--- config.mk ---
export PLATFORM = asap7
export DESIGN_NAME = instr_ram_arbiter_flat
export DESIGN_NICKNAME = d
export VERILOG_FILES = /design/src/rtl/instr_ram_pkg.sv /design/src/rtl/instr_ram_arbiter_if.sv /design/src/rtl/instr_ram_arbiter_rsp_slot.sv /design/src/rtl/instr_ram_arbiter.sv /design/src/flat_wrapper.sv
export SDC_FILE = /design/constraint.sdc
export NUM_CORES = 1
export LEC_CHECK = 0
export BUFFER_PORTS_ARGS = -buffer_cell BUFx2_ASAP7_75t_R
export CAP_MARGIN = 0
export CORE_UTILIZATION = 40
export CORNER = TC
export DETAILED_ROUTE_END_ITERATION = 12
export PLACE_DENSITY = 0.73
export SLEW_MARGIN = 20
export SYNTH_ARGS = -nofsm -noshare
export SYNTH_HDL_FRONTEND = slang
export SYNTH_HIERARCHICAL = 1
export SYNTH_MINIMUM_KEEP_SIZE = 0
export SYNTH_SLANG_ARGS = --single-unit
--- constraint.sdc ---
# times in ps, capacitances in fF
create_clock -name clk -period 370 [get_ports clk]
set_clock_uncertainty 15 [all_clocks]
set_input_delay 55.5 -clock clk [delete_from_list [all_inputs] [get_ports clk]]
set_output_delay 55.5 -clock clk [all_outputs]
set_load 2 [all_outputs]
--- src/rtl/instr_ram_pkg.sv ---
// Shared defaults and types for the instruction RAM arbiter.
package instr_ram_pkg;
    localparam int ADDR_W_DEF     = 32;
    localparam int DATA_W_DEF     = 32;
    localparam int STARVE_MAX_DEF = 4;
    localparam int STARVE_CNT_W   = 8;

    typedef enum logic [1:0] {
        GRANT_NONE   = 2'd0,
        GRANT_FETCH  = 2'd1,
        GRANT_LOADER = 2'd2
    } grant_e;
endpackage

--- src/rtl/instr_ram_arbiter_if.sv ---
// Fetch port, loader port and RAM-side signals of the instruction RAM arbiter.
interface instr_ram_arbiter_if import instr_ram_pkg::*; #(
    parameter int ADDR_W = ADDR_W_DEF,
    parameter int DATA_W = DATA_W_DEF
);
    // A transfer happens on a rising edge where valid and ready are both 1;
    // valid never waits for ready, and a held response keeps its data stable.
    logic                    f_req_valid;
    logic [ADDR_W-1:0]       f_req_addr;
    logic                    f_req_ready;
    logic                    f_rsp_valid;
    logic [DATA_W-1:0]       f_rsp_rdata;
    logic                    f_rsp_ready;
    logic                    l_req_valid;
    logic                    l_req_we;
    logic [ADDR_W-1:0]       l_req_addr;
    logic [DATA_W-1:0]       l_req_wdata;
    logic                    l_req_ready;
    logic                    l_rsp_valid;
    logic [DATA_W-1:0]       l_rsp_rdata;
    logic                    l_rsp_ready;
    logic                    ram_we;
    logic [ADDR_W-1:0]       ram_address;
    logic [DATA_W-1:0]       ram_wdata;
    logic [DATA_W-1:0]       ram_rdata;
    logic [STARVE_CNT_W-1:0] starve_cnt;

    modport slave (
        input  f_req_valid, f_req_addr, f_rsp_ready,
        input  l_req_valid, l_req_we, l_req_addr, l_req_wdata, l_rsp_ready,
        input  ram_rdata,
        output f_req_ready, f_rsp_valid, f_rsp_rdata,
        output l_req_ready, l_rsp_valid, l_rsp_rdata,
        output ram_we, ram_address, ram_wdata, starve_cnt
    );

    modport master (
        output f_req_valid, f_req_addr, f_rsp_ready,
        output l_req_valid, l_req_we, l_req_addr, l_req_wdata, l_rsp_ready,
        output ram_rdata,
        input  f_req_ready, f_rsp_valid, f_rsp_rdata,
        input  l_req_ready, l_rsp_valid, l_rsp_rdata,
        input  ram_we, ram_address, ram_wdata, starve_cnt
    );
endinterface

--- src/rtl/instr_ram_arbiter_rsp_slot.sv ---
// One-entry response register: load wins over consume so a same-cycle
// consume and new grant refills the slot without a bubble.
module rsp_slot #(
    parameter int DATA_W = 32
) (
    input  logic              clk,
    input  logic              rst_n,
    input  logic              load,
    input  logic [DATA_W-1:0] load_data,
    input  logic              rsp_ready,
    output logic              rsp_valid,
    output logic [DATA_W-1:0] rsp_rdata
);
    always_ff @(posedge clk or negedge rst_n) begin
        if (!rst_n) begin
            rsp_valid <= 1'b0;
            rsp_rdata <= '0;
        end else if (load) begin
            rsp_valid <= 1'b1;
            rsp_rdata <= load_data;
        end else if (rsp_ready) begin
            rsp_valid <= 1'b0;
        end
    end
endmodule

--- src/rtl/instr_ram_arbiter.sv ---
// Arbitrates fetch and loader access to a single-port instruction RAM,
// loader first, with a starvation limit that forces a fetch grant.
module instr_ram_arbiter import instr_ram_pkg::*; #(
    parameter int ADDR_W     = ADDR_W_DEF,
    parameter int DATA_W     = DATA_W_DEF,
    parameter int STARVE_MAX = STARVE_MAX_DEF
) (
    input logic                clk,
    input logic                rst_n,
    instr_ram_arbiter_if.slave bus
);
    localparam logic [STARVE_CNT_W-1:0] STARVE_LIMIT = STARVE_CNT_W'(STARVE_MAX);

    logic [STARVE_CNT_W-1:0] starve_cnt;
    logic                    f_eligible;
    logic                    l_eligible;
    grant_e                  grant;
    logic [ADDR_W-1:0]       addr_sel;
    logic [DATA_W-1:0]       wdata_sel;
    logic [DATA_W-1:0]       l_load_data;
    logic                    f_rsp_valid;
    logic                    l_rsp_valid;
    logic [DATA_W-1:0]       f_rsp_rdata;
    logic [DATA_W-1:0]       l_rsp_rdata;

    // Gating with rst_n keeps ready and ram_we low for the whole reset window.
    always_comb begin
        f_eligible = rst_n && bus.f_req_valid && (!f_rsp_valid || bus.f_rsp_ready);
        l_eligible = rst_n && bus.l_req_valid && (!l_rsp_valid || bus.l_rsp_ready);
        grant      = GRANT_NONE;
        if (l_eligible && !(f_eligible && starve_cnt == STARVE_LIMIT)) begin
            grant = GRANT_LOADER;
        end else if (f_eligible) begin
            grant = GRANT_FETCH;
        end
    end

    always_comb begin
        addr_sel    = bus.f_req_addr;
        wdata_sel   = '0;
        if (grant == GRANT_LOADER) begin
            addr_sel  = bus.l_req_addr;
            wdata_sel = bus.l_req_wdata;
        end
        l_load_data = bus.l_req_we ? '0 : bus.ram_rdata;
    end

    always_ff @(posedge clk or negedge rst_n) begin
        if (!rst_n) begin
            starve_cnt <= '0;
        end else if (!bus.f_req_valid || grant == GRANT_FETCH) begin
            starve_cnt <= '0;
        end else if (grant == GRANT_LOADER && f_eligible && starve_cnt != STARVE_LIMIT) begin
            starve_cnt <= starve_cnt + 1'b1;
        end
    end

    rsp_slot #(.DATA_W(DATA_W)) u_f_slot (
        .clk       (clk),
        .rst_n     (rst_n),
        .load      (grant == GRANT_FETCH),
        .load_data (bus.ram_rdata),
        .rsp_ready (bus.f_rsp_ready),
        .rsp_valid (f_rsp_valid),
        .rsp_rdata (f_rsp_rdata)
    );

    rsp_slot #(.DATA_W(DATA_W)) u_l_slot (
        .clk       (clk),
        .rst_n     (rst_n),
        .load      (grant == GRANT_LOADER),
        .load_data (l_load_data),
        .rsp_ready (bus.l_rsp_ready),
        .rsp_valid (l_rsp_valid),
        .rsp_rdata (l_rsp_rdata)
    );

    assign bus.f_req_ready = (grant == GRANT_FETCH);
    assign bus.l_req_ready = (grant == GRANT_LOADER);
    assign bus.f_rsp_valid = f_rsp_valid;
    assign bus.f_rsp_rdata = f_rsp_rdata;
    assign bus.l_rsp_valid = l_rsp_valid;
    assign bus.l_rsp_rdata = l_rsp_rdata;
    assign bus.ram_we      = (grant == GRANT_LOADER) && bus.l_req_we;
    assign bus.ram_address = addr_sel;
    assign bus.ram_wdata   = wdata_sel;
    assign bus.starve_cnt  = starve_cnt;
endmodule
--- src/flat_wrapper.sv ---
// flat-port wrapper written by rule: the top's interface ports become plain ports
module instr_ram_arbiter_flat import instr_ram_pkg::*;
#(
    parameter int ADDR_W     = ADDR_W_DEF,
    parameter int DATA_W     = DATA_W_DEF,
    parameter int STARVE_MAX = STARVE_MAX_DEF
)
  (clk, rst_n, bus_f_req_valid, bus_f_req_addr, bus_f_rsp_ready, bus_l_req_valid, bus_l_req_we, bus_l_req_addr, bus_l_req_wdata, bus_l_rsp_ready, bus_ram_rdata, bus_f_req_ready, bus_f_rsp_valid, bus_f_rsp_rdata, bus_l_req_ready, bus_l_rsp_valid, bus_l_rsp_rdata, bus_ram_we, bus_ram_address, bus_ram_wdata, bus_starve_cnt);
  instr_ram_arbiter_if #(.ADDR_W(ADDR_W), .DATA_W(DATA_W)) bus_i ();
  input logic clk;
  input logic rst_n;
  input wire logic [$bits(bus_i.f_req_valid)-1:0] bus_f_req_valid;
  input wire logic [$bits(bus_i.f_req_addr)-1:0] bus_f_req_addr;
  input wire logic [$bits(bus_i.f_rsp_ready)-1:0] bus_f_rsp_ready;
  input wire logic [$bits(bus_i.l_req_valid)-1:0] bus_l_req_valid;
  input wire logic [$bits(bus_i.l_req_we)-1:0] bus_l_req_we;
  input wire logic [$bits(bus_i.l_req_addr)-1:0] bus_l_req_addr;
  input wire logic [$bits(bus_i.l_req_wdata)-1:0] bus_l_req_wdata;
  input wire logic [$bits(bus_i.l_rsp_ready)-1:0] bus_l_rsp_ready;
  input wire logic [$bits(bus_i.ram_rdata)-1:0] bus_ram_rdata;
  output wire logic [$bits(bus_i.f_req_ready)-1:0] bus_f_req_ready;
  output wire logic [$bits(bus_i.f_rsp_valid)-1:0] bus_f_rsp_valid;
  output wire logic [$bits(bus_i.f_rsp_rdata)-1:0] bus_f_rsp_rdata;
  output wire logic [$bits(bus_i.l_req_ready)-1:0] bus_l_req_ready;
  output wire logic [$bits(bus_i.l_rsp_valid)-1:0] bus_l_rsp_valid;
  output wire logic [$bits(bus_i.l_rsp_rdata)-1:0] bus_l_rsp_rdata;
  output wire logic [$bits(bus_i.ram_we)-1:0] bus_ram_we;
  output wire logic [$bits(bus_i.ram_address)-1:0] bus_ram_address;
  output wire logic [$bits(bus_i.ram_wdata)-1:0] bus_ram_wdata;
  output wire logic [$bits(bus_i.starve_cnt)-1:0] bus_starve_cnt;
  assign bus_i.f_req_valid = bus_f_req_valid;
  assign bus_i.f_req_addr = bus_f_req_addr;
  assign bus_i.f_rsp_ready = bus_f_rsp_ready;
  assign bus_i.l_req_valid = bus_l_req_valid;
  assign bus_i.l_req_we = bus_l_req_we;
  assign bus_i.l_req_addr = bus_l_req_addr;
  assign bus_i.l_req_wdata = bus_l_req_wdata;
  assign bus_i.l_rsp_ready = bus_l_rsp_ready;
  assign bus_i.ram_rdata = bus_ram_rdata;
  assign bus_f_req_ready = bus_i.f_req_ready;
  assign bus_f_rsp_valid = bus_i.f_rsp_valid;
  assign bus_f_rsp_rdata = bus_i.f_rsp_rdata;
  assign bus_l_req_ready = bus_i.l_req_ready;
  assign bus_l_rsp_valid = bus_i.l_rsp_valid;
  assign bus_l_rsp_rdata = bus_i.l_rsp_rdata;
  assign bus_ram_we = bus_i.ram_we;
  assign bus_ram_address = bus_i.ram_address;
  assign bus_ram_wdata = bus_i.ram_wdata;
  assign bus_starve_cnt = bus_i.starve_cnt;
  instr_ram_arbiter #(.ADDR_W(ADDR_W), .DATA_W(DATA_W), .STARVE_MAX(STARVE_MAX)) u_core (.clk(clk), .rst_n(rst_n), .bus(bus_i));
endmodule
==> Word-level counts from Yosys, hierarchy flattened <==
Index checks and enable logic that the tools add are counted.
{ "classes": {"n_addsub": 1, "eq_ne": 4, "mux": 11, "reduce_logical": 19} }
{ "ops": {"columns": ["operator", "n"], "rows": [
  ["32-bit 2-to-1 mux", 3],
  ["8-bit 2-to-1 mux", 2],
  ["1-bit logical AND", 9],
  ["8-bit by 1-bit adder with 8-bit output, second input constant", 1],
  ["8-bit by 3-bit == test with 1-bit output, second input constant", 1],
  ["8-bit by 3-bit inequality test with 1-bit output, second input constant", 1],
  ["2-bit nonzero test", 3],
  ["1-bit 2-to-1 mux", 5],
  ["1-bit zero test", 4],
  ["1-bit logical OR", 3],
  ["2-bit by 1-bit == test with 1-bit output, second input constant", 1],
  ["2-bit == test, second input constant", 1],
  ["2-bit 2-to-1 mux", 1]
]} }
{ "word_totals": {"ff_bits": 74, "input_bits": 135, "out_inout_bits": 141, "elab_cells": 40} }

==> Longest topological paths before layout <==
Gate-level depths: netlist (run 1).
{ "logic_depth": {"depth_word": 12, "ltp_mapped": 12, "ltp_nobuf": 7} }

==> Modules after synthesis <==
Netlist (run 1), hierarchy kept.
{ "by_module_without_submodules": {"columns": ["mod", "instances", "cells_each", "area_each_um2"], "rows": [
  ["rsp_slot", 2, 139, 20.922],
  ["instr_ram_arbiter", 1, 205, 20.849]
]} }

==> Least setup slack after synthesis (run 1) <==
OpenSTA, ideal clock, no wires.
{ "synth_path": {"path_type": "reg2reg", "from": "reg u_core.u_f_slot.rsp_valid", "to": "reg u_core.u_f_slot.rsp_rdata[20]", "setup_ps": 18.8, "arrival_ps": 338.7, "t_required_ps": 336.2, "path_slack_ps": -2.5, "path_stages_with_launch": 12, "synth_period_minus_slack_ps": 372.5, "cell_sequence": "DFFASRHQNx1 > INVx1 > INVx1 > OA211x2 > BUFx2 > AO21x1 > BUFx6f > BUFx2 > AND2x2 > INVx2 > BUFx6f > AO21x2"} }
{ "synth_via": {"elab_chain_cells": 8, "elab_cells_between_ends": 9, "cone_classes": "eq/ne: 1; mux: 2; reduce/logical: 6"} }
{ "synth_rtl": {"columns": ["item", "line_no", "rtl"], "rows": [
  ["start: declaration", "instr_ram_arbiter_rsp_slot.sv:11", "output logic rsp_valid,"],
  ["start signal: assignment", "instr_ram_arbiter_rsp_slot.sv:16", "rsp_valid <= 1'b0;"],
  ["start signal: assignment", "instr_ram_arbiter_rsp_slot.sv:19", "rsp_valid <= 1'b1;"],
  ["start signal: assignment", "instr_ram_arbiter_rsp_slot.sv:22", "rsp_valid <= 1'b0;"],
  ["1-bit zero test *", "instr_ram_arbiter.sv:28", "f_eligible = rst_n && bus.f_req_valid && (!f_rsp_valid || bus.f_rsp_ready);"],
  ["1-bit logical OR *", "instr_ram_arbiter.sv:28", null],
  ["1-bit logical AND *", "instr_ram_arbiter.sv:28", null],
  ["1-bit logical AND", "instr_ram_arbiter.sv:31", "if (l_eligible && !(f_eligible && starve_cnt == STARVE_LIMIT)) begin"],
  ["1-bit zero test", "instr_ram_arbiter.sv:31", null],
  ["1-bit logical AND", "instr_ram_arbiter.sv:31", null],
  ["2-bit 2-to-1 mux *", "instr_ram_arbiter.sv:31", null],
  ["2-bit by 1-bit == test with 1-bit output *", null, null],
  ["named net bus_f_req_ready", "flat_wrapper.sv:21", "output wire logic [$bits(bus_i.f_req_ready)-1:0] bus_f_req_ready;"],
  ["end signal: assignment", "instr_ram_arbiter_rsp_slot.sv:20", "rsp_rdata <= load_data;"],
  ["end: declaration", "instr_ram_arbiter_rsp_slot.sv:12", "output logic [DATA_W-1:0] rsp_rdata"]
]} }
The timed path passes the listed nets; every way through them passes the cells marked *.
A chain may end at the register's enable or synchronous reset.

==> Worst setup path in the final report (run 1) <==
{ "layout_path": {"from": "reg u_core.u_f_slot.rsp_valid", "to": "out bus_ram_address[26]"} }
{ "layout_via": {"elab_chain_cells": 9, "elab_cells_between_ends": 10, "cone_classes": "eq/ne: 1; mux: 3; reduce/logical: 6"} }
{ "layout_rtl": {"columns": ["item", "line_no", "rtl"], "rows": [
  ["1-bit zero test *", "instr_ram_arbiter.sv:28", null],
  ["1-bit logical OR *", "instr_ram_arbiter.sv:28", null],
  ["1-bit logical AND *", "instr_ram_arbiter.sv:28", null],
  ["1-bit logical AND", "instr_ram_arbiter.sv:31", null],
  ["1-bit zero test", "instr_ram_arbiter.sv:31", null],
  ["1-bit logical AND", "instr_ram_arbiter.sv:31", null],
  ["2-bit 2-to-1 mux *", "instr_ram_arbiter.sv:31", null],
  ["2-bit == test *", "instr_ram_arbiter.sv:41", "if (grant == GRANT_LOADER) begin"],
  ["32-bit 2-to-1 mux *", "instr_ram_arbiter.sv:41", null],
  ["end: declaration", "flat_wrapper.sv:28", "output wire logic [$bits(bus_i.ram_address)-1:0] bus_ram_address;"]
]} }
Mark *: on every way between the ends. The rest lies on a longest branch, timed or not.

==> results of run 1 <==
[routing by layer]
| layer | part of all wire | vias up | track usage |
|---|---|---|---|
| M1 | - | 2144 | - |
| M2 | 0.34 | 2881 | 0.211 |
| M3 | 0.45 | 472 | 0.206 |
| M4 | 0.12 | 191 | 0.0564 |
| M5 | 0.087 | 0 | 0.0484 |
| M6 | 0 | 0 | 0 |
| M7 | 0 | - | 0 |
[power by group through the flow]
stage	registers, uW	logic [uW]	clock network [uW]
after global routing	232	267	185
after floorplan	235	146	0
after detailed placement	236	238	0
final	230	255	177
after CTS	231	254	179
after global placement	236	237	0
[state kept, by name, indices dropped and copies added, names as in the netlist]
signal                     flops
u_core/bus.starve_cnt          8
u_core/u_f_slot/rsp_valid      1
u_core/u_f_slot/rsp_rdata     32
u_core/u_l_slot/rsp_valid      1
u_core/u_l_slot/rsp_rdata     32
[cell families (layout without fill, tap and decap cells)]
kind of cell / after synthesis / in the layout / synth area share
XOR/XNOR: 3 / 3 / 0.00767
buffers and inverters: 110 / 415 / 0.111
flip-flops: 74 / 74 / 0.447
AND/OR/NAND/NOR: 179 / 180 / 0.255
AO/OA/AOI/OAI: 114 / 114 / 0.177
other: 3 / 74 / 0.00209
[timing repair]
item / 4_1_cts / 5_1_grt
setup endpoints to repair: 73 / 99
gates resized for setup: 73 / 4
gates cloned: 6 / 0
hold endpoints to repair: 16 / 2
setup buffers: 9 / 1
hold buffers: 4 / 2
pin swaps: 6 / 1
[worst paths after layout]
| check | cells past startpoint | to | startpoint |
|---|---|---|---|
| hold / removal | 3 | u_core/u_f_slot/rsp_rdata[31] | bus_ram_rdata[31] |
| setup / recovery | 8 | bus_ram_address[26] | u_core/u_f_slot/rsp_valid |
| min in group asynchronous | 3 | u_core/u_f_slot/rsp_rdata[25] | rst_n |
| setup reg to reg | 11 | u_core/u_f_slot/rsp_rdata[4] | u_core/u_f_slot/rsp_valid |
| hold reg to reg | 1 | u_core/u_l_slot/rsp_valid | u_core/u_l_slot/rsp_valid |
| max in group asynchronous | 3 | u_core/u_l_slot/rsp_rdata[1] | rst_n |
[cells in the mapped netlist]
cell,instances
BUFx2,9
AND5x2,1
OR3x1,2
DFFASRHQNx1,74
AO21x2,52
NOR3x1,1
OAI21x1,4
AO21x1,48
BUFx6f,9
AOI21x1,2
AND3x1,1
INVx1,79
BUFx12f,2
NOR2x1,2
NAND2x1,1
OR4x1,2
INVx4,1
BUFx3,3
AND2x2,165
BUFx4f,4
INVx2,3
XNOR2x2,3
OR2x2,2
AND4x1,2
TIEHIx1,3
OA211x2,5
OA21x2,3
[critical path, cell delays in order (launching register included)]
cell and delay [ps]:
DFFASRHQNx1 65, INVx1 18, INVx1 13, OA211x2 35, AO21x2 31, BUFx3 22
BUFx12f 21, AO21x2 34, BUFx2 22
[area by class of cell]
class,count,area share
clock buffer,14,0.0193
inverter,83,0.0407
sequential,74,0.300
timing repair buffer,312,0.270
clock inverter,2,0.00171
tap,92,0.0287
multi-input combinational,297,0.301
tie,74,0.0346
timing repair inverter,4,0.00421
[through the flow]
| stage | cells | setup TNS (ps) | setup slack, ps | hold slack, ps | util |
|---|---|---|---|---|---|
| after detailed placement | 914 | -0.583 | -0.504 | 42.7 | 0.564 |
| after floorplan | 554 | 0 | 2.86 | 19.3 | - |
| after global routing | 952 | -2740 | -47.6 | 5.97 | 0.604 |
| after CTS | 949 | -1844 | -33.5 | 0.797 | 0.601 |
| after global placement | 914 | 0 | 3.82 | 41.4 | 0.564 |
| final | 952 | -1962 | -39.3 | 10.6 | 0.604 |
==> summary.md, run 1 <==
| Metric | Value |
|---|---|
| Setup ws final | -39.3 ps |
| Number of global-route vias before repair | ~5600 |
| Core footprint | around 150 sq um |
| Multi-input logic area | between 20 and 30 sq um |
| Crit path max fanout | 36 |
| Register area share after synthesis | 0.447 |
| Avg WL per Cell | 1.93 um |
| Core Rows | 46 |
| Clk buf depth | 2 |
| Worst rel slew slack | 0.392 |
| Post-synthesis cell area | approximately 63 sq um |
| H-tree levels | 3 |
| Die Y | ~15 um |
| Die footprint | 211 sq um |
| Internal power | between 400 and 500 uW |
| NumNets Final | slightly below 1000 |
| Most frequent cells in the layout | BUFx2, AND2x2, INVx1, DFFASRHQNx1, TIEHIx1 |
| Clock slew at reported path FFs | between 20 and 25 ps |
| Starting Density | 0.405 |
| Leak Pwr | roughly 0.084 uW |
| Synth-to-Final Area Change | 49.3% |
| M3 wire length | 826 um |
| Worst-Margin Slew | between 150 and 200 ps |
| DR pass1 iterations | 4 |
| Crit Path Class | flip-flop to output port |
| CTS Buf Count | 9 |
| IR drop worst, VDD | ~2.8 mV |
| Synth Instances | slightly below 500 |
| Slew Limit Fails | 0 |
| Largest net degree at the start of global routing | 62 |
| Synth top area share | 0.447 |
| Hpwl dp | between 1000 and 1500 um |
| Critical path endpoint category | output port |
| Failing checks | negative setup slack |
| DRC | 0 |
| CTS tree | done |
| Final hold vios | 0 |
| First DRT Iteration DRCs | roughly 110 |
| Power per Cell Area | between 7000 and 8000 mW/mm^2 |
| WL M4 | about 230 um |
| Critical Path RT | around 300 ps |
| Fin area | between 90 and 100 sq um |
| Drt total wl | ~1800 um |
| Vias per std cell | 5.97 |
| IO Count | around 280 |
| Max Cap Violations | 0 |
| Sw Pwr | ~220 uW |
| Setup slack, reg-to-reg | ~8 ps |
| Status | complete, but fails checks |
| Post-synth top area cell | DFFASRHQNx1 |
| FF/Latch Area | roughly 28 sq um |
| Reg power frac | 0.348 |
| Fin crit period | between 400 and 500 ps |
| Syn_area_per_cell | about 0.13 sq um |
| Final period utilization | 1.11 |
| RSZ-0062 raised after global routing | yes |
| Power share of the combinational group | 0.385 |
| Crit start category | flip-flop |
| Clock Latency Late Sink | between 60 and 70 ps |
| PortBufs | 275 |
| Switching Fraction | 0.326 |
| Fillers | slightly above 800 |
| GR Overflow Total | 0 |
| Ant diodes | 0 |
| # setup viols final | 67 |
| Commonest non-fill, non-tap cell in the layout | BUFx2 |
| GR Util All Layers | 0.106 |
| Post-DRT Antenna Nets | 0 |
| Max Clk Rate | ~2.4 GHz |
| Hold Path Class | input pin to flip-flop |
| Synthesis Warnings | 35 |
| Die Span X | around 15 um |
| Instance area at placement | roughly 87 sq um |
| Synth top area cells | DFFASRHQNx1, AND2x2, AO21x2 |
| Share of post-route cells with drive strength above 1 | 0.662 |
| Cell variety after synth | 27 |
| First-pass GRT wire length | about 2800 um |
| Worst EP arrival | 339 ps |
| Clock network power share | 0.267 |
| Yosys reg bits | 74 |
| WL M2 | 624 um |
| Clock sinks | 74 |
| GPL Wtd Cong | approximately 0.63 |
| Routed vias | 5688 |
| CTS Root Cell | BUFx4 |
| Overall power | between 600 and 700 uW |
No activity file was read; power rests on OpenSTA's default activity.
==> run 2, diff against run 1 <==
--- a/config.mk
+++ b/config.mk
@@ -9,11 +9,10 @@
 export CAP_MARGIN = 0
 export CORE_UTILIZATION = 40
 export CORNER = TC
+export CTS_BUF_LIST = BUFx8_ASAP7_75t_R
 export DETAILED_ROUTE_END_ITERATION = 12
-export PLACE_DENSITY = 0.73
+export PLACE_DENSITY = 0.72
 export SLEW_MARGIN = 20
 export SYNTH_ARGS = -nofsm -noshare
 export SYNTH_HDL_FRONTEND = slang
-export SYNTH_HIERARCHICAL = 1
-export SYNTH_MINIMUM_KEEP_SIZE = 0
 export SYNTH_SLANG_ARGS = --single-unit
==> summary.md, run 2 <==
| Metric | Value |
|---|---|
| Final period utilization | 1.05 |
| Critical Path RT | about 300 ps |
| Synthesis Warnings | 1 |
| Hpwl dp | between 1000 and 1500 um |
| Post-layout util | 0.618 |
| Starting Density | 0.407 |
| Clk buf depth | 2 |
| Die Span X | 14.9 um |
| Number of global-route vias before repair | approximately 5700 |
| IR drop worst, VDD | around 2.5 mV |
| Crit path max fanout | 6 |
| Post-synthesis cell area | around 66 sq um |
| Count leader, synth | INVx1 |
| Synth-to-Final Area Change | 51.9% |
| Worst-Margin Slew | 184 ps |
| Core Rows | 47 |
| Register area share after synthesis | 0.424 |
| Post-synth top area cell | DFFASRHQNx1 |
| Setup ws final | -18.3 ps |
| Critical path endpoint category | output port |
| Clock Latency Late Sink | 53 ps |
| Power per Cell Area | around 7000 mW/mm^2 |
| Clock sinks | between 70 and 80 |
| WL M4 | ~210 um |
| GR Util All Layers | 0.110 |
| Fillers | roughly 900 |
| Post-synth top cells | INVx1, DFFASRHQNx1, AO21x1, OAI21x1 |
| Instance area at placement | roughly 90 sq um |
| Share of post-route cells with drive strength above 1 | 0.492 |
| Drt total wl | ~2100 um |
| Clock slew at reported path FFs | approximately 16 ps |
| Cell variety after synth | 28 |
| RSZ-0062 raised after global routing | yes |
| Synth top area cells | DFFASRHQNx1, AOI211x1, AO21x1 |
| Crit-path max cell delay | 61 ps |
| Post-synth ARST share | 1.00 |
| Core footprint | 162 sq um |
| Commonest non-fill, non-tap cell in the layout | BUFx2 |
| Dominant synthesized flop cell | DFFASRHQNx1 |
| Slew Limit Fails | 0 |
| Syn_area_per_cell | around 0.13 sq um |
| Hold_ws | around 14 ps |
| NumNets Final | ~1000 |
| Critical path's slowest cell | DFFASRHQNx1 |
| Synth top area share | 0.424 |
| R2R depth | 7 |
| Fin crit period | between 300 and 400 ps |
| # placed instances | between 900 and 1000 |
| Leak Pwr | 0.0856 uW |
| Crit Path Class | flip-flop to output port |
| Synth Instances | roughly 500 |
| First DRT Iteration DRCs | 170 |
| Max Clk Rate | approximately 2.6 GHz |
| Fin cells | 952 |
| Most frequent cells in the layout | BUFx2, INVx1, DFFASRHQNx1, TIEHIx1, AO21x1 |
| Largest regs | u_core.u_f_slot.rsp_rdata: 32 flops, u_core.u_l_slot.rsp_rdata: 32 flops, u_core.bus.starve_cnt: 8 flops |
| Yosys reg bits | 74 |
| Die footprint | 221 sq um |
| CTS Buf Count | 9 |
| Crit start category | flip-flop |
| Failing checks | negative setup slack |
| # setup viols final | roughly 60 |
| Fin area | roughly 100 sq um |
| Max Cap Violations | 0 |
| Die Y | 14.9 um |
| Ant diodes | 0 |
| First-pass GRT wire length | about 3100 um |
| Vias per std cell | approximately 6.6 |
| Worst EP arrival | around 320 ps |
| Routed vias | 6237 |
| Worst-path cell chain | AND4x1 -> AND5x2 -> NOR2x2 -> BUFx6f -> BUFx6f -> AO21x1 -> BUFx2 |
| Final hold vios | 0 |
| GR Overflow Total | 0 |
| H-tree levels | 3 |
| Hold Path Class | input pin to asynchronous set/reset pin |
| WL M2 | ~740 um |
| DRC | 0 |
| PortBufs | between 200 and 300 |
| Post-DRT Antenna Nets | 0 |
| CTS tree | done |
| CP dominant cell by count | BUFx6f |
| CTS Root Cell | BUFx8 |
| Avg WL per Cell | 2.18 um |
| Largest net degree at the start of global routing | between 50 and 60 |
| GPL Wtd Cong | roughly 0.58 |
| DR pass1 iterations | 3 |
| M3 wire length | 974 um |
| Worst rel slew slack | 0.424 |
| IO Count | roughly 280 |
| Status | complete, but fails checks |
run 2: worst max-delay path, delay by kind of cell (launching register included):
family          cells  cell delay, ps
compound gates      1              23
simple gates        3              98
buf+inv             3              77
flops               1              61
run 2: where the power goes:
part	switching, uW	total [uW]	internal [uW]
sequential	18.3	242	224
clock	93.5	192	98.9
combinational	129	261	132
run 2: cell families (layout without fill, tap and decap cells):
family          Yosys count  after routing  share of synthesized area
flops                    74             74                      0.424
buf+inv                 152            438                      0.126
compound gates          176            176                      0.306
other cells               1             74                   0.000662
simple gates             94             94                      0.139
xor+xnor                  2              2                    0.00485
run 2: final timing paths:
check / endpoint / from / slack (ps)
worst max-delay path: bus_ram_address[0] / u_core.bus.starve_cnt[6] / -18
worst min-delay path: u_core.bus.starve_cnt[0] / rst_n / 14
worst max register to register: u_core.bus.starve_cnt[4] / u_core.bus.starve_cnt[0] / 47
worst min register to register: u_core.u_l_slot.rsp_rdata[1] / u_core.u_l_slot.rsp_rdata[1] / 41
max in group asynchronous: u_core.u_l_slot.rsp_rdata[25] / rst_n / 256
min in group clk: u_core.u_l_slot.rsp_valid / bus_l_rsp_ready / 16
run 2: routing by layer:
| metal | part of all wire | GRT usage | vias to the layer above |
|---|---|---|---|
| M6 | 0 | 0 | 0 |
| M7 | 0 | 0 | - |
| M1 | - | - | 2288 |
| M5 | 0.069 | 0.0519 | 0 |
| M2 | 0.36 | 0.248 | 3237 |
| M3 | 0.47 | 0.207 | 537 |
| M4 | 0.10 | 0.0351 | 175 |
run 2: area by class of cell:
| class | instances | area, sq um | area share |
|---|---|---|---|
| inverter | 108 | 4.74 | 0.0472 |
| sequential | 74 | 28.1 | 0.279 |
| tap | 94 | 2.74 | 0.0273 |
| clock buffer | 10 | 1.75 | 0.0174 |
| timing repair buffer | 314 | 28.5 | 0.284 |
| clock inverter | 6 | 0.496 | 0.00494 |
| multi-input combinational | 272 | 30.9 | 0.307 |
| tie | 74 | 3.24 | 0.0322 |
run 2: metrics by stage:
stage | power (uW) | TNS (ps) | setup slack [ps]
4_1_cts | 692 | -409 | -12.6
3_3_place_gp | 479 | 0 | 31.5
2_1_floorplan | 380 | 0 | 51.7
6_report | 696 | -438 | -18.3
3_5_place_dp | 480 | 0 | 28.3
5_1_grt | 720 | -1114 | -27.9
run 2: what timing repair did:
item / 4_1_cts / 5_1_grt
endpoints found under the setup margin: 65 / 67
endpoints found under the hold margin: 0 / 1
setup buffers: 5 / 2
gates cloned: 9 / 1
gates resized for setup: 116 / 36
pin swaps: 3 / 9
hold buffers: 0 / 1
==> run 3, diff against run 2 <==
==> constraint.sdc (replaced) <==
# times in ps, capacitances in fF
create_clock -name clk -period 370 [get_ports clk]
set_clock_uncertainty 15 [all_clocks]
set_input_delay 37 -clock clk [delete_from_list [all_inputs] [get_ports clk]]
set_output_delay 37 -clock clk [all_outputs]
set_load 2 [all_outputs]
==> summary.md, run 3 (same netlist as run 2, synthesis figures left out) <==
| Metric | Value |
|---|---|
| DR pass1 iterations | 3 |
| DRC | 0 |
| Clk buf depth | 2 |
| RSZ-0062 raised after global routing | yes |
| Number of global-route vias before repair | around 5700 |
| Vias per std cell | about 6.4 |
| Clock Latency Late Sink | roughly 55 ps |
| Final period utilization | 1.01 |
| First-pass GRT wire length | just over 3000 um |
| CTS tree | done |
| CTS Buf Count | 9 |
| Commonest non-fill, non-tap cell in the layout | BUFx2 |
| Sum Neg Setup Slack | -1.95 ps |
| IO Count | approximately 280 |
| Worst EP arrival | approximately 320 ps |
| Post-DRT Antenna Nets | 0 |
| Clock network power share | 0.283 |
| IR drop worst, VDD | ~2.4 mV |
| M3 Usage GRT | 0.197 |
| Final hold vios | 0 |
| Avg WL per Cell | ~2.1 um |
| Worst rel slew slack | 0.589 |
| Setup ws final | -1.95 ps |
| GR Util M4 | 0.0377 |
| Hpwl dp | 1480 um |
| H-tree levels | 3 |
| Die Span X | approximately 15 um |
| Die Y | between 10 and 15 um |
| Drt total wl | around 2000 um |
| Worst-path cell chain | AND4x1 -> AND5x2 -> NOR2x2 -> BUFx3 -> BUFx12f -> BUFx6f |
| First DRT Iteration DRCs | 137 |
| M2 usage | 0.240 |
| Max Cap Violations | 0 |
| GPL Wtd Cong | roughly 0.6 |
| NumNets Final | approximately 1000 |
| Crit start category | flip-flop |
| Slew Limit Fails | 0 |
| Hold Path Class | input pin to flip-flop |
| Largest regs | u_core.u_f_slot.rsp_rdata: 32 flops, u_core.u_l_slot.rsp_rdata: 32 flops, u_core.bus.starve_cnt: 8 flops |
| Die footprint | between 200 and 250 sq um |
| Sw Pwr | roughly 240 uW |
| Critical Path RT | 318 ps |
| Fin area | between 90 and 100 sq um |
| Failing checks | negative setup slack |
| Reg power frac | 0.356 |
| Crit Path Class | flip-flop to output port |
| Fillers | just over 900 |
| Critical path's slowest cell | DFFASRHQNx1 |
| Gr busiest metal | M2 |
| Internal power | around 440 uW |
| Clock sinks | 74 |
| Ant diodes | 0 |
| PortBufs | between 200 and 300 |
| Max Clk Rate | 2.69 GHz |
| Clock slew at reported path FFs | approximately 18 ps |
| Status | complete, but fails checks |
| Power per Cell Area | between 7000 and 8000 mW/mm^2 |
| Starting Density | 0.407 |
| Core Rows | 47 |
| Worst-Margin Slew | 131 ps |
| Crit-path max cell delay | approximately 61 ps |
| Fin crit period | around 370 ps |
| Share of post-route cells with drive strength above 1 | 0.494 |
| Largest net degree at the start of global routing | 77 |
| Core footprint | ~160 sq um |
| Synth-to-Final Area Change | 45.5% |
| Critical path endpoint category | output port |
| Switching Fraction | 0.357 |
| Instance area at placement | 90.6 sq um |
| Post-layout util | 0.592 |
| # setup viols final | 1 |
| Crit path max fanout | 31 |
| Most frequent cells in the layout | BUFx2, INVx1, DFFASRHQNx1, TIEHIx1, BUFx3 |
| GR Overflow Total | 0 |
| Routed vias | 6138 |
| GR Util All Layers | 0.107 |
| Leak Pwr | between 0.07 and 0.08 uW |
| CTS Root Cell | BUFx8 |
| Power share of the combinational group | 0.360 |
## run 3: cell types whose count changed in the layout (fill, tap and decap cells not counted), sizes merged
cell,change
BUF,+4
INV,+1
NOR2,+1
## run 3: power groups by stage
stage               registers (uW)  logic (uW)  clock network (uW)
detailed placement             246         234                   0
global placement               246         233                   0
finish                         242         245                 192
floorplan                      245         135                   0
CTS                            242         236                 194
global route                   244         257                 202
## run 3: final cells by class
| type | count | area, sq um | share of cell area |
|---|---|---|---|
| multi-input combinational | 273 | 29.8 | 0.310 |
| sequential | 74 | 28.1 | 0.292 |
| timing repair buffer | 319 | 25.3 | 0.263 |
| inverter | 108 | 4.74 | 0.0493 |
| tie | 74 | 3.24 | 0.0337 |
| tap | 94 | 2.74 | 0.0285 |
| clock buffer | 9 | 1.57 | 0.0164 |
| clock inverter | 7 | 0.656 | 0.00682 |
## run 3: repair_timing
item / 4_1_cts / 5_1_grt
gates resized for setup: 2 / 54
endpoints found under the setup margin: 65 / 65
setup buffers: 4 / 10
hold buffers: 3 / 1
gates cloned: 0 / 6
hold endpoints to repair: 2 / 1
pin swaps: 0 / 2
## run 3: per-stage QoR
| stage | instances | hold WS [ps] | worst slack, ps | total power, uW |
|---|---|---|---|---|
| global placement | 918 | 41.0 | 46.6 | 479 |
| finish | 958 | 1.30 | -1.95 | 679 |
| CTS | 941 | 0.404 | 0.552 | 672 |
| floorplan | 572 | 0.837 | 70.2 | 380 |
| detailed placement | 918 | 41.3 | 43.5 | 480 |
| global route | 958 | 0.301 | -10.2 | 703 |
## run 3: final timing paths
path                                                from                            end  slack, ps  depth (start not counted)
max                             u_core.bus.starve_cnt[6]                bus_l_req_ready         -2                          6
max in group asynchronous                          rst_n   u_core.u_l_slot.rsp_rdata[1]        302                          2
max reg2reg                     u_core.bus.starve_cnt[6]  u_core.u_f_slot.rsp_rdata[21]         67                          7
min                                    bus_ram_rdata[19]  u_core.u_l_slot.rsp_rdata[19]          1                          4
min in group asynchronous                          rst_n  u_core.u_f_slot.rsp_rdata[30]          4                          2
min reg2reg                u_core.u_l_slot.rsp_rdata[13]  u_core.u_l_slot.rsp_rdata[13]         41                          1
## run 3: critical path, delay by kind of cell, from the launching register on
kind          cells  cell delay (ps)
simple gates      3              107
buf+inv           3               81
flops             1               61
## run 3: layer usage
layer,up-vias,routed length (um)
M1,2301,-
M2,3156,725
M3,506,905
M4,175,225
M5,0,148
M6,0,0
M7,-,0
